--- config.mk ---
export PLATFORM = ihp-sg13g2
export DESIGN_NAME = ntt_stage_ctrl
export DESIGN_NICKNAME = d
export VERILOG_FILES = /design/src/rtl/ntt_stage_ctrl.sv
export SDC_FILE = /design/constraint.sdc
export NUM_CORES = 1
export LEC_CHECK = 0
export BUFFER_PORTS_ARGS = -buffer_cell sg13g2_buf_2
export CORE_UTILIZATION = 45
export CTS_CLUSTER_SIZE = 4
export DETAILED_ROUTE_END_ITERATION = 7
export PLACE_DENSITY_LB_ADDON = 0.05
export SYNTH_ARGS = -nofsm -noshare
export SYNTH_HDL_FRONTEND = slang
export SYNTH_SLANG_ARGS = --single-unit
--- constraint.sdc ---
create_clock -name clk -period 1.09 [get_ports clk]
set_input_delay 0.1635 -clock clk [delete_from_list [all_inputs] [get_ports clk]]
set_output_delay 0.1635 -clock clk [all_outputs]
set_load 0.01 [all_outputs]
--- src/rtl/ntt_stage_ctrl.sv ---
// Stage sequencer for one NTT: issues N_LOG2 butterfly stages, checks the address
// generator's end-of-stage flag, drains the butterfly pipeline and ping-pongs the banks.
module ntt_stage_ctrl #(
  parameter int N_LOG2  = 8,
  parameter int BFU_LAT = 4
) (
  input  logic              clk,
  input  logic              rst_n,
  input  logic              start,
  input  logic              hold,
  input  logic              agen_last,
  output logic              busy,
  output logic              done,
  output logic              stage_start,
  output logic              agen_en,
  output logic [3:0]        stage,
  output logic              bank_sel,
  output logic [N_LOG2-1:0] rom_base,
  output logic              err
);

  localparam int CW = N_LOG2 - 1;
  localparam logic [CW-1:0]     BFLY_LAST  = '1;  // N/2-1 is all ones in CW bits
  localparam logic [3:0]        DRN_LAST   = 4'(BFU_LAT - 1);
  localparam logic [3:0]        STAGE_LAST = 4'(N_LOG2 - 1);
  localparam logic [N_LOG2-1:0] ROM_ONE    = {{(N_LOG2-1){1'b0}}, 1'b1};

  typedef enum logic [2:0] {
    S_IDLE,
    S_ISSUE,
    S_RUN,
    S_DRAIN,
    S_DONE
  } state_t;

  state_t            state_reg;
  logic [CW-1:0]     bfly_cnt_reg;
  logic [3:0]        drn_cnt_reg;
  logic [3:0]        stage_reg;
  logic              bank_sel_reg;
  logic [N_LOG2-1:0] rom_base_reg;
  logic              err_reg;
  logic              busy_reg;
  logic              done_reg;
  logic              stage_start_reg;
  logic              bfly_at_last;

  assign bfly_at_last = (bfly_cnt_reg == BFLY_LAST);

  always_ff @(posedge clk) begin
    if (!rst_n) begin
      state_reg       <= S_IDLE;
      bfly_cnt_reg    <= '0;
      drn_cnt_reg     <= '0;
      stage_reg       <= '0;
      bank_sel_reg    <= 1'b0;
      rom_base_reg    <= ROM_ONE;
      err_reg         <= 1'b0;
      busy_reg        <= 1'b0;
      done_reg        <= 1'b0;
      stage_start_reg <= 1'b0;
    end else begin
      done_reg        <= 1'b0;
      stage_start_reg <= 1'b0;
      case (state_reg)
        S_IDLE: begin
          if (start) begin
            state_reg       <= S_ISSUE;
            stage_reg       <= '0;
            bank_sel_reg    <= 1'b0;
            rom_base_reg    <= ROM_ONE;
            bfly_cnt_reg    <= '0;
            err_reg         <= 1'b0;
            busy_reg        <= 1'b1;
            stage_start_reg <= 1'b1;
          end
        end
        S_ISSUE: begin
          state_reg <= S_RUN;
        end
        S_RUN: begin
          // The count alone ends the stage; agen_last only feeds the error flag.
          if (!hold) begin
            if (agen_last != bfly_at_last) begin
              err_reg <= 1'b1;
            end
            if (bfly_at_last) begin
              state_reg    <= S_DRAIN;
              bfly_cnt_reg <= '0;
              drn_cnt_reg  <= '0;
            end else begin
              bfly_cnt_reg <= bfly_cnt_reg + 1'b1;
            end
          end
        end
        S_DRAIN: begin
          if (drn_cnt_reg == DRN_LAST) begin
            bank_sel_reg <= ~bank_sel_reg;
            if (stage_reg == STAGE_LAST) begin
              state_reg <= S_DONE;
              done_reg  <= 1'b1;
            end else begin
              state_reg       <= S_ISSUE;
              stage_reg       <= stage_reg + 1'b1;
              rom_base_reg    <= rom_base_reg << 1;
              stage_start_reg <= 1'b1;
            end
          end else begin
            drn_cnt_reg <= drn_cnt_reg + 1'b1;
          end
        end
        S_DONE: begin
          state_reg <= S_IDLE;
          busy_reg  <= 1'b0;
        end
        default: begin
          state_reg <= S_IDLE;
          busy_reg  <= 1'b0;
        end
      endcase
    end
  end

  assign agen_en     = (state_reg == S_RUN) & ~hold;
  assign busy        = busy_reg;
  assign done        = done_reg;
  assign stage_start = stage_start_reg;
  assign stage       = stage_reg;
  assign bank_sel    = bank_sel_reg;
  assign rom_base    = rom_base_reg;
  assign err         = err_reg;

endmodule

==> impl_metrics.toml, run 1 <==
[cells_and_area]
insertedDiodeCount = 0
final_nets = 248
post-route-util_pct = 61.31
drive_gt1_share_pct = 22.98
nFillCells = 310
largest_register_ff_count = 8
syn_to_final_growth_pct = 32.66
post-route-cell-area_mm2 = 0.003560

[synthesis]
seq_area_frac_synth_pct = 56.60
syn_area_mm2 = 0.002683
synth_area_leaders = "dfrbpq_1, nor2_1, a21oi_1, xnor2_1, a22oi_1"
ys_types = 30
yosys.area.top_type = "dfrbpq_1"
synth_cells = 153
synth_most_common_cell = "dfrbpq_1"
synth.avg_cell_area_um2 = 17.54
ys_warn_count = 1
ys_seq_elements = 31
ys.flop_type = "dfrbpq_1"
netlist_top_cells_count = "dfrbpq_1, nor2_1, a21oi_1"
yosysTopAreaCellShare_pct = 56.60

[timing]
tightest_slew_ps = 192.1
rsz0062_at_grt = "yes"
timing.slew.headroom_pct = 92.34
whs_ps = 136.3
skew_ps = 5.648
maxSlewViolCount = 0
hold_viol = 0
post-route-period-util_pct = 97.86
setup_violations = 0
fin_crit_ps = 1067
drv_fanout = 0
finalSetupTns_ps = 0
fmax_mhz = 937.5

[floorplan]
die_y_um = 112.2
die_w_um = 112.2
core_area_mm2 = 0.005806
start_util_pct = 46.22
fp-row-count = 20
fp.dieArea_mm2 = 0.01259
io_pins = 23
n_tap_cell = 0

[routing]
ant_nets = 0
metal4_length_um = 59
drt_iter0_drc = 78
finalWirelength_um = 4686
wl_metal2_um = 2596
dr.pass1.iters = 4
drc = 0
dr_total_vias = 1288
routed_via_density = 5.194
wl_per_cell_um = 18.90
wl_metal3_um = 2031

[setup_path]
crit_fanout = 4
reg2regPathDepth = 6
crit_required_ps = 930
endpoint_kind = "primary output"
regToRegSetupSlack_ps = 60
worstPathArrival_ps = 900
r2r_start = "state_reg[2]"
timing.rr.end = "rom_base[3]"
crit_type = "flip-flop to primary output"
cp-startpoint = "state_reg[2]"
worstSetupEndpoint = "agen_en"
cp-start-kind = "flip-flop"

[power]
powerDensity_mw_per_mm2 = 754.6
swShare_pct = 19.92
internal_power_mw = 2.151
vdd_drop_max_v = 0.02238
power_mw = 2.686
pwr-share-comb_pct = 14.5
power.leakage_nw = 157.5
pwr-share-clk_pct = 24.1
p_seq_share_pct = 61.4
p_switching_uw = 535.1

[clock_tree]
path_clk_slew_ps = 40
cts_buffers = 9
htreeDepth = 3
ctsRootBufferMaster = "buf_4"
insertion_delay_ps = 220
cts.sinks = 31
cts_tree = "built"
hold_buffers = 0
clk_path_buf_depth = 2

[status]
status = "complete, no violations"

[global_route]
grt_busiest_layer = "Metal2"
antenna_found_initial = 0
grt_pass1_wl_um = 7711
grt.metal3_usage_pct = 9.574
grt_max_degree = 9
grt_overflow = 0
gr-usage-metal2_pct = 13.76
grt.total_usage_pct = 5.712
metal4_usage_pct = 0
grt_pass1_vias = 1359

[run]
drv_cap = 0

[min_path]
hold_path.class = "input port to flip-flop"
hold_depth = 3

[placement]
place.gp.congestion = 0.4742
port_buffers = 22
hpwl_um = 3588
post_dp_cell_area_mm2 = 0.003231
## cell usage in the layout, fill, tap and decap left out, types with 3 or more instances in the layout
master and count:
a22oi_1 9, nand2_1 8, nor3_1 8, nor2_1 28
buf_4 10, nor2b_1 3, inv_1 8, buf_8 3
tiehi 31, buf_1 28, dfrbpq_1 25, nor4_1 4
xnor2_1 7, nand3_1 3, buf_2 27, a21oi_1 12
dfrbpq_2 6, a21oi_2 3, and4_1 3
## repair_timing
item | in CTS | in global routing
resized for setup | 3 | 16
setup buffers | 1 | 8
endpoints found under the hold margin | 0 | 0
pin swaps | 0 | 13
endpoints found under the setup margin | 7 | 21
## worst min-delay path by stage
| stage | from | to | slack [ps] |
|---|---|---|---|
| after floorplan | state_reg[2] | busy | 260 |
| after global placement | err | err | 270 |
| after detailed placement | busy | busy | 280 |
| after CTS | start | busy | 120 |
| after global routing | start | busy | 110 |
| final | start | busy | 140 |
## area by class of cell
cell class | count | area, um^2 | area share [%]
Clock buffer | 15 | 174.2 | 4.893
Inverter | 8 | 45.36 | 1.274
Sequential cell | 31 | 1530 | 42.97
Tie cell | 31 | 225.0 | 6.320
Multi-Input combinational cell | 109 | 1090 | 30.63
Clock inverter | 1 | 5.443 | 0.1529
Timing Repair Buffer | 53 | 489.9 | 13.76
## stage by stage
stage / setup slack, ps / instances
after floorplan: -9.883 / 183
after global placement: 30.35 / 223
after detailed placement: -4.107 / 223
after CTS: -15.43 / 240
after global routing: -62.82 / 248
final: 23.35 / 248
## per-layer routing
| metal | vias to the layer above | part of all wire, % |
|---|---|---|
| Metal1 | 712 | - |
| Metal2 | 559 | 55 |
| Metal3 | 17 | 43 |
| Metal4 | 0 | 1.3 |
| Metal5 | - | 0 |
## worst max-delay path, cell delays in order (launching register included)
cell	delay, ps
dfrbpq_2	200
buf_8	80
nand2b_2	120
nor3_2	100
buf_2	110
buf_8	80
## kinds of logic (layout without fill, tap and decap cells)
| group | after synthesis | in the layout | synth area share (%) |
|---|---|---|---|
| flip-flops | 31 | 31 | 56.60 |
| other | 1 | 31 | 0.2705 |
| buffers and inverters | 12 | 77 | 3.922 |
| AND/OR/NAND/NOR | 72 | 72 | 24.01 |
| AO/OA/AOI/OAI | 29 | 29 | 10.87 |
| XOR/XNOR | 8 | 8 | 4.328 |
## power by group through the flow
stage | Sequential, mW | Clock, mW | Combinational, mW
after CTS | 1.65 | 0.666 | 0.336
after detailed placement | 1.66 | 0 | 0.325
after global routing | 1.65 | 0.718 | 0.432
final | 1.65 | 0.648 | 0.389
after global placement | 1.66 | 0 | 0.326
after floorplan | 1.67 | 0 | 0.182
No activity file was read; power rests on OpenSTA's default activity.
==> run 2, diff against run 1 <==
--- a/config.mk
+++ b/config.mk
@@ -5,8 +5,10 @@
 export SDC_FILE = /design/constraint.sdc
 export NUM_CORES = 1
 export LEC_CHECK = 0
+export ABC_AREA = 1
 export BUFFER_PORTS_ARGS = -buffer_cell sg13g2_buf_2
 export CORE_UTILIZATION = 45
+export CTS_BUF_LIST = sg13g2_buf_8 sg13g2_buf_16
 export CTS_CLUSTER_SIZE = 4
 export DETAILED_ROUTE_END_ITERATION = 7
 export PLACE_DENSITY_LB_ADDON = 0.05
==> run 2 against run 1 <==
  * Clock skew is 3.3 ps lower
  * Sequential share of layout area is 1.6 points lower
  * Synthesized area is 6.6% higher
  * Worst setup slack better by 59 ps
  * Core utilization is 0.081 points higher
==> impl_metrics.toml, run 2 <==
[setup_path]
endpoint_kind = "flip-flop"
crit_required_ps = 1130
timing.rr.end = "rom_base[5]"
r2r_start = "state_reg[0]"
crit_chain = "nor2_2 > nand3_1 > inv_1 > nor2_2 > nand3_1 > buf_1 > nand2_1 > a21oi_1"
cpPeakStageDelay_ps = 200
crit_type = "flip-flop to flip-flop"
cp-start-kind = "flip-flop"
reg2regPathDepth = 8
worstPathArrival_ps = 1050
worst_path_max_delay_cell = "dfrbpq_1"
crit_fanout = 4
regToRegSetupSlack_ps = 80

[floorplan]
io_pins = 23
core_area_mm2 = 0.005988
fp.dieArea_mm2 = 0.01316
n_tap_cell = 0
die_w_um = 114.7
start_util_pct = 47.76
die_y_um = 114.7
fp-row-count = 20

[global_route]
grt_pass1_wl_um = 8229
grt_pass1_vias = 1410
grt_max_degree = 9
antenna_found_initial = 0
grt.total_usage_pct = 5.902
grt_overflow = 0

[clock_tree]
htreeDepth = 3
hold_buffers = 0
insertion_delay_ps = 170
cts.sinks = 31
path_clk_slew_ps = 20
cts_buffers = 9
ctsRootBufferMaster = "buf_8"
clk_path_buf_depth = 2
cts_tree = "built"

[timing]
post-route-period-util_pct = 92.41
worst_slack_ps = 82.76
fmax_mhz = 992.8
drv_fanout = 0
timing.slew.headroom_pct = 92.68
whs_ps = 194.5
tightest_slew_ps = 183.6
setup_violations = 0
maxSlewViolCount = 0
skew_ps = 2.322
fin_crit_ps = 1007
hold_viol = 0

[min_path]
hold_path_end = "stage[3]"
hold_depth = 3
hold_path.class = "input port to flip-flop"
hold_path_startpoint = "rst_n"

[synthesis]
yosys.area.top_type = "dfrbpq_1"
yosysTopAreaCellShare_pct = 53.11
seq_area_frac_synth_pct = 53.11
ys.flop_type = "dfrbpq_1"
ys_seq_elements = 31
netlist_top_cells_count = "nand2_1, dfrbpq_1, a21oi_1"
synth.avg_cell_area_um2 = 14.89
synth_most_common_cell = "nand2_1"
synth_area_leaders = "dfrbpq_1, nand2_1, a21oi_1, nand3_1, nor2_1"
ys_warn_count = 1
syn_area_mm2 = 0.002859
ys_types = 24
synth_cells = 192

[routing]
wl_per_cell_um = 17.70
drc = 0
dr_total_vias = 1376
dr.pass1.iters = 6
finalWirelength_um = 4867
drt_iter0_drc = 79
routed_via_density = 5.004
ant_nets = 0

[power]
swShare_pct = 22.41
p_switching_uw = 726.0
p_seq_share_pct = 52.5
internal_power_mw = 2.513
powerDensity_mw_per_mm2 = 881.1
power.leakage_nw = 160.3
vdd_drop_max_v = 0.007345
power_mw = 3.239
pwr-share-clk_pct = 28.1
pwr-share-comb_pct = 19.4

[placement]
hpwl_um = 3836
post_dp_cell_area_mm2 = 0.003402
place.gp.congestion = 0.4915
port_buffers = 22
dp_slack_ps = 29.15

[cells_and_area]
final_nets = 281
largest_register_ff_count = 8
post-route-cell-area_mm2 = 0.003676
syn_to_final_growth_pct = 28.55
insertedDiodeCount = 0
final_common_cell = "nand2_1"
drive_gt1_share_pct = 19.27
final_cell_mix = "nand2_1, tiehi, dfrbpq_1"

[status]
status = "complete, no violations"

[run]
drv_cap = 0
==> run 2: what timing repair did <==
| action | CTS | global route |
|---|---|---|
| setup buffers | 0 | 4 |
| gates resized for setup | 0 | 9 |
| endpoints found under the setup margin | 0 | 23 |
==> run 2: worst max-delay path by stage <==
stage	start	depth (start not counted)	endpoint	slack [ps]
after floorplan	state_reg[2]	7	rom_base[0]	150
after global placement	state_reg[2]	9	bfly_cnt_reg[3]	30
after detailed placement	state_reg[2]	9	bfly_cnt_reg[3]	30
after CTS	state_reg[2]	9	bfly_cnt_reg[3]	10
after global routing	state_reg[0]	8	rom_base[1]	-6
final	state_reg[0]	8	rom_base[5]	80
==> run 2: worst max-delay path: cells and delay by family (launching register included) <==
kind	cells	cell delay, ps
buf+inv	2	190
simple gates	5	420
flops	1	200
compound gates	1	70
==> run 2: final cells by class <==
type	instances	area (um^2)
fill	334	2312
sequential	31	1520
multi-input combinational	134	1188
timing repair buffer	45	388.3
tie	31	225.0
clock buffer	9	212.3
inverter	24	136.1
clock inverter	1	5.443
==> run 2: logic make-up (layout without fill, tap and decap cells) <==
group | after synthesis | in the layout | synth area share, %
compound gates | 30 | 30 | 9.962
xor+xnor | 2 | 2 | 1.015
buf+inv | 26 | 79 | 5.838
flops | 31 | 31 | 53.11
other cells | 1 | 31 | 0.2538
simple gates | 102 | 102 | 29.82
==> run 2: power groups by stage <==
stage	Clock (mW)	Combinational, mW	Sequential (mW)
after global placement	0	0.569	1.71
after floorplan	0	0.419	1.71
after CTS	0.935	0.568	1.70
final	0.911	0.628	1.70
after detailed placement	0	0.565	1.71
after global routing	0.981	0.710	1.71
==> run 2: layer usage <==
layer   part of all wire, %  routed length (um)  vias up  GRT usage (%)
Metal1                    -                   -      786              -
Metal2                   51                2503      582          14.00
Metal3                   47                2306        8          10.05
Metal4                  1.2                  57        0              0
Metal5                    0                   0        -              0
==> run 2: per-stage QoR <==
step / TNS [ps] / util (%) / cells
3_5_place_dp: 0 / 56.82 / 261
4_1_cts: 0 / 60.45 / 271
2_1_floorplan: 0 / - / 222
3_3_place_gp: 0 / 56.82 / 261
6_report: 0 / 61.39 / 275
5_1_grt: -18.04 / 61.39 / 275
==> run 3, diff against run 2 <==
--- a/config.mk
+++ b/config.mk
@@ -7,7 +7,7 @@
 export LEC_CHECK = 0
 export ABC_AREA = 1
 export BUFFER_PORTS_ARGS = -buffer_cell sg13g2_buf_2
-export CORE_UTILIZATION = 45
+export CORE_UTILIZATION = 51
 export CTS_BUF_LIST = sg13g2_buf_8 sg13g2_buf_16
 export CTS_CLUSTER_SIZE = 4
 export DETAILED_ROUTE_END_ITERATION = 7
==> constraint.sdc (replaced) <==
create_clock -name clk -period 0.9 [get_ports clk]
set_input_delay 0.135 -clock clk [delete_from_list [all_inputs] [get_ports clk]]
set_output_delay 0.135 -clock clk [all_outputs]
set_load 0.01 [all_outputs]
==> run 3 against run 2 <==
  * The run now ends with setup timing unresolved
  * Via count increased by 21%
  * Final cell count up 20%
  * Clock power is 26% higher
  * Combinational power up 99%
  * Worst hold slack got worse by 18 ps
  * Non-clock buffer count up 49
  * Design area up 19%
  * Sequential share of layout area shrank 6.5 points
  * Critical path type unchanged
  * Register-to-register slack worse by 210 ps
  * Largest power group unchanged
  * Die area down 8.3%
  * Global-route usage increased by 0.92 points
==> impl_metrics.toml, run 3 (synthesized netlist as in run 2, its figures left out) <==
[floorplan]
io_pins = 23
start_util_pct = 53.51
die_w_um = 109.9
die_y_um = 109.9
fp-row-count = 19
fp.dieArea_mm2 = 0.01207
core_area_mm2 = 0.005343
n_tap_cell = 0

[timing]
tightest_slew_ps = 196.7
rsz0062_at_grt = "yes"
post-route-period-util_pct = 114.2
skew_ps = 1.787
fmax_mhz = 972.7
hold_viol = 0
setup_violations = 30
maxSlewViolCount = 0
finalSetupTns_ps = -2331
timing.slew.headroom_pct = 92.15
fin_crit_ps = 1028
worst_slack_ps = -128.0
whs_ps = 176.2
drv_fanout = 0

[power]
vdd_drop_max_v = 0.01038
power_mw = 4.471
powerDensity_mw_per_mm2 = 1020
power.leakage_nw = 92.56

[cells_and_area]
nFillCells = 209
final_cell_count_no_fill = 329
post-route-cell-area_mm2 = 0.004382
post-route-util_pct = 82.00
syn_to_final_growth_pct = 53.24
insertedDiodeCount = 0
regArea_mm2 = 0.001528
multi_input_area_mm2 = 0.001381
drive_gt1_share_pct = 36.17
final_common_cell = "buf_1"
final_cell_mix = "buf_1, tiehi, buf_2"
final_nets = 330
largest_register_ff_count = 8

[routing]
drt_iter0_drc = 70
drc = 0
routed_via_density = 5.079
dr_total_vias = 1671
finalWirelength_um = 5958
dr.pass1.iters = 4
ant_nets = 0
wl_per_cell_um = 18.11

[global_route]
grt_pass1_vias = 1644
grt_overflow = 0
grt_max_degree = 9
grt_pass1_wl_um = 9468
grt.total_usage_pct = 6.823
antenna_found_initial = 0

[placement]
place.gp.congestion = 0.4849
hpwl_um = 4231
dp_slack_ps = -108.8
dpl.cell_count = 299
port_buffers = 22
post_dp_cell_area_mm2 = 0.003712

[setup_path]
regToRegSetupSlack_ps = -130
cp-start-kind = "flip-flop"
endpoint_kind = "flip-flop"
crit_type = "flip-flop to flip-flop"
worstPathArrival_ps = 1070
crit_fanout = 8
crit_required_ps = 940

[clock_tree]
ctsRootBufferMaster = "buf_8"
clk_path_buf_depth = 2
cts_tree = "built"
path_clk_slew_ps = 30
cts.sinks = 31
insertion_delay_ps = 160
htreeDepth = 3
cts_buffers = 9

[run]
drv_cap = 0

[status]
status = "finished, violations left"
violations = "setup timing"

[min_path]
hold_path.class = "input port to flip-flop"
## run 3: worst paths after layout
check,from,to,cells past startpoint
worst max-delay path,state_reg[2],rom_base[6],8
worst min-delay path,rst_n,state_reg[0],3
worst max register to register,state_reg[2],rom_base[6],8
worst min register to register,err,err,2
## run 3: what timing repair did
| action | 4_1_cts | 5_1_grt |
|---|---|---|
| resized for setup | 33 | 35 |
| hold buffers | 0 | 0 |
| pin swaps | 12 | 23 |
| setup buffers | 12 | 6 |
| endpoints found under the setup margin | 28 | 32 |
## run 3: critical path: stages, from the launching register on
cell and delay, ps:
dfrbpq_2 200, nor2_2 120, nand2_2 110, nand2_2 50
buf_2 80, nand3_1 130, buf_8 130, nand2_2 30
a21oi_2 50
## run 3: cell type report
type | instances | share of cell area, %
tie | 31 | 5.135
timing repair buffer | 94 | 19.50
clock buffer | 9 | 4.845
inverter | 24 | 3.395
sequential | 31 | 34.87
clock inverter | 6 | 0.7453
multi-input combinational | 134 | 31.51
## run 3: power breakdown
part / switching (mW) / internal, mW
clock: 0.400 / 0.752
combinational: 0.646 / 0.604
sequential: 0.0514 / 2.02
## run 3: per-layer routing
metal   global-route usage [%]  vias up  wire length, um
Metal3                   9.911       46             2433
Metal4                       0        0              223
Metal1                       -      888                -
Metal2                   18.55      737             3301
Metal5                       0        -                0
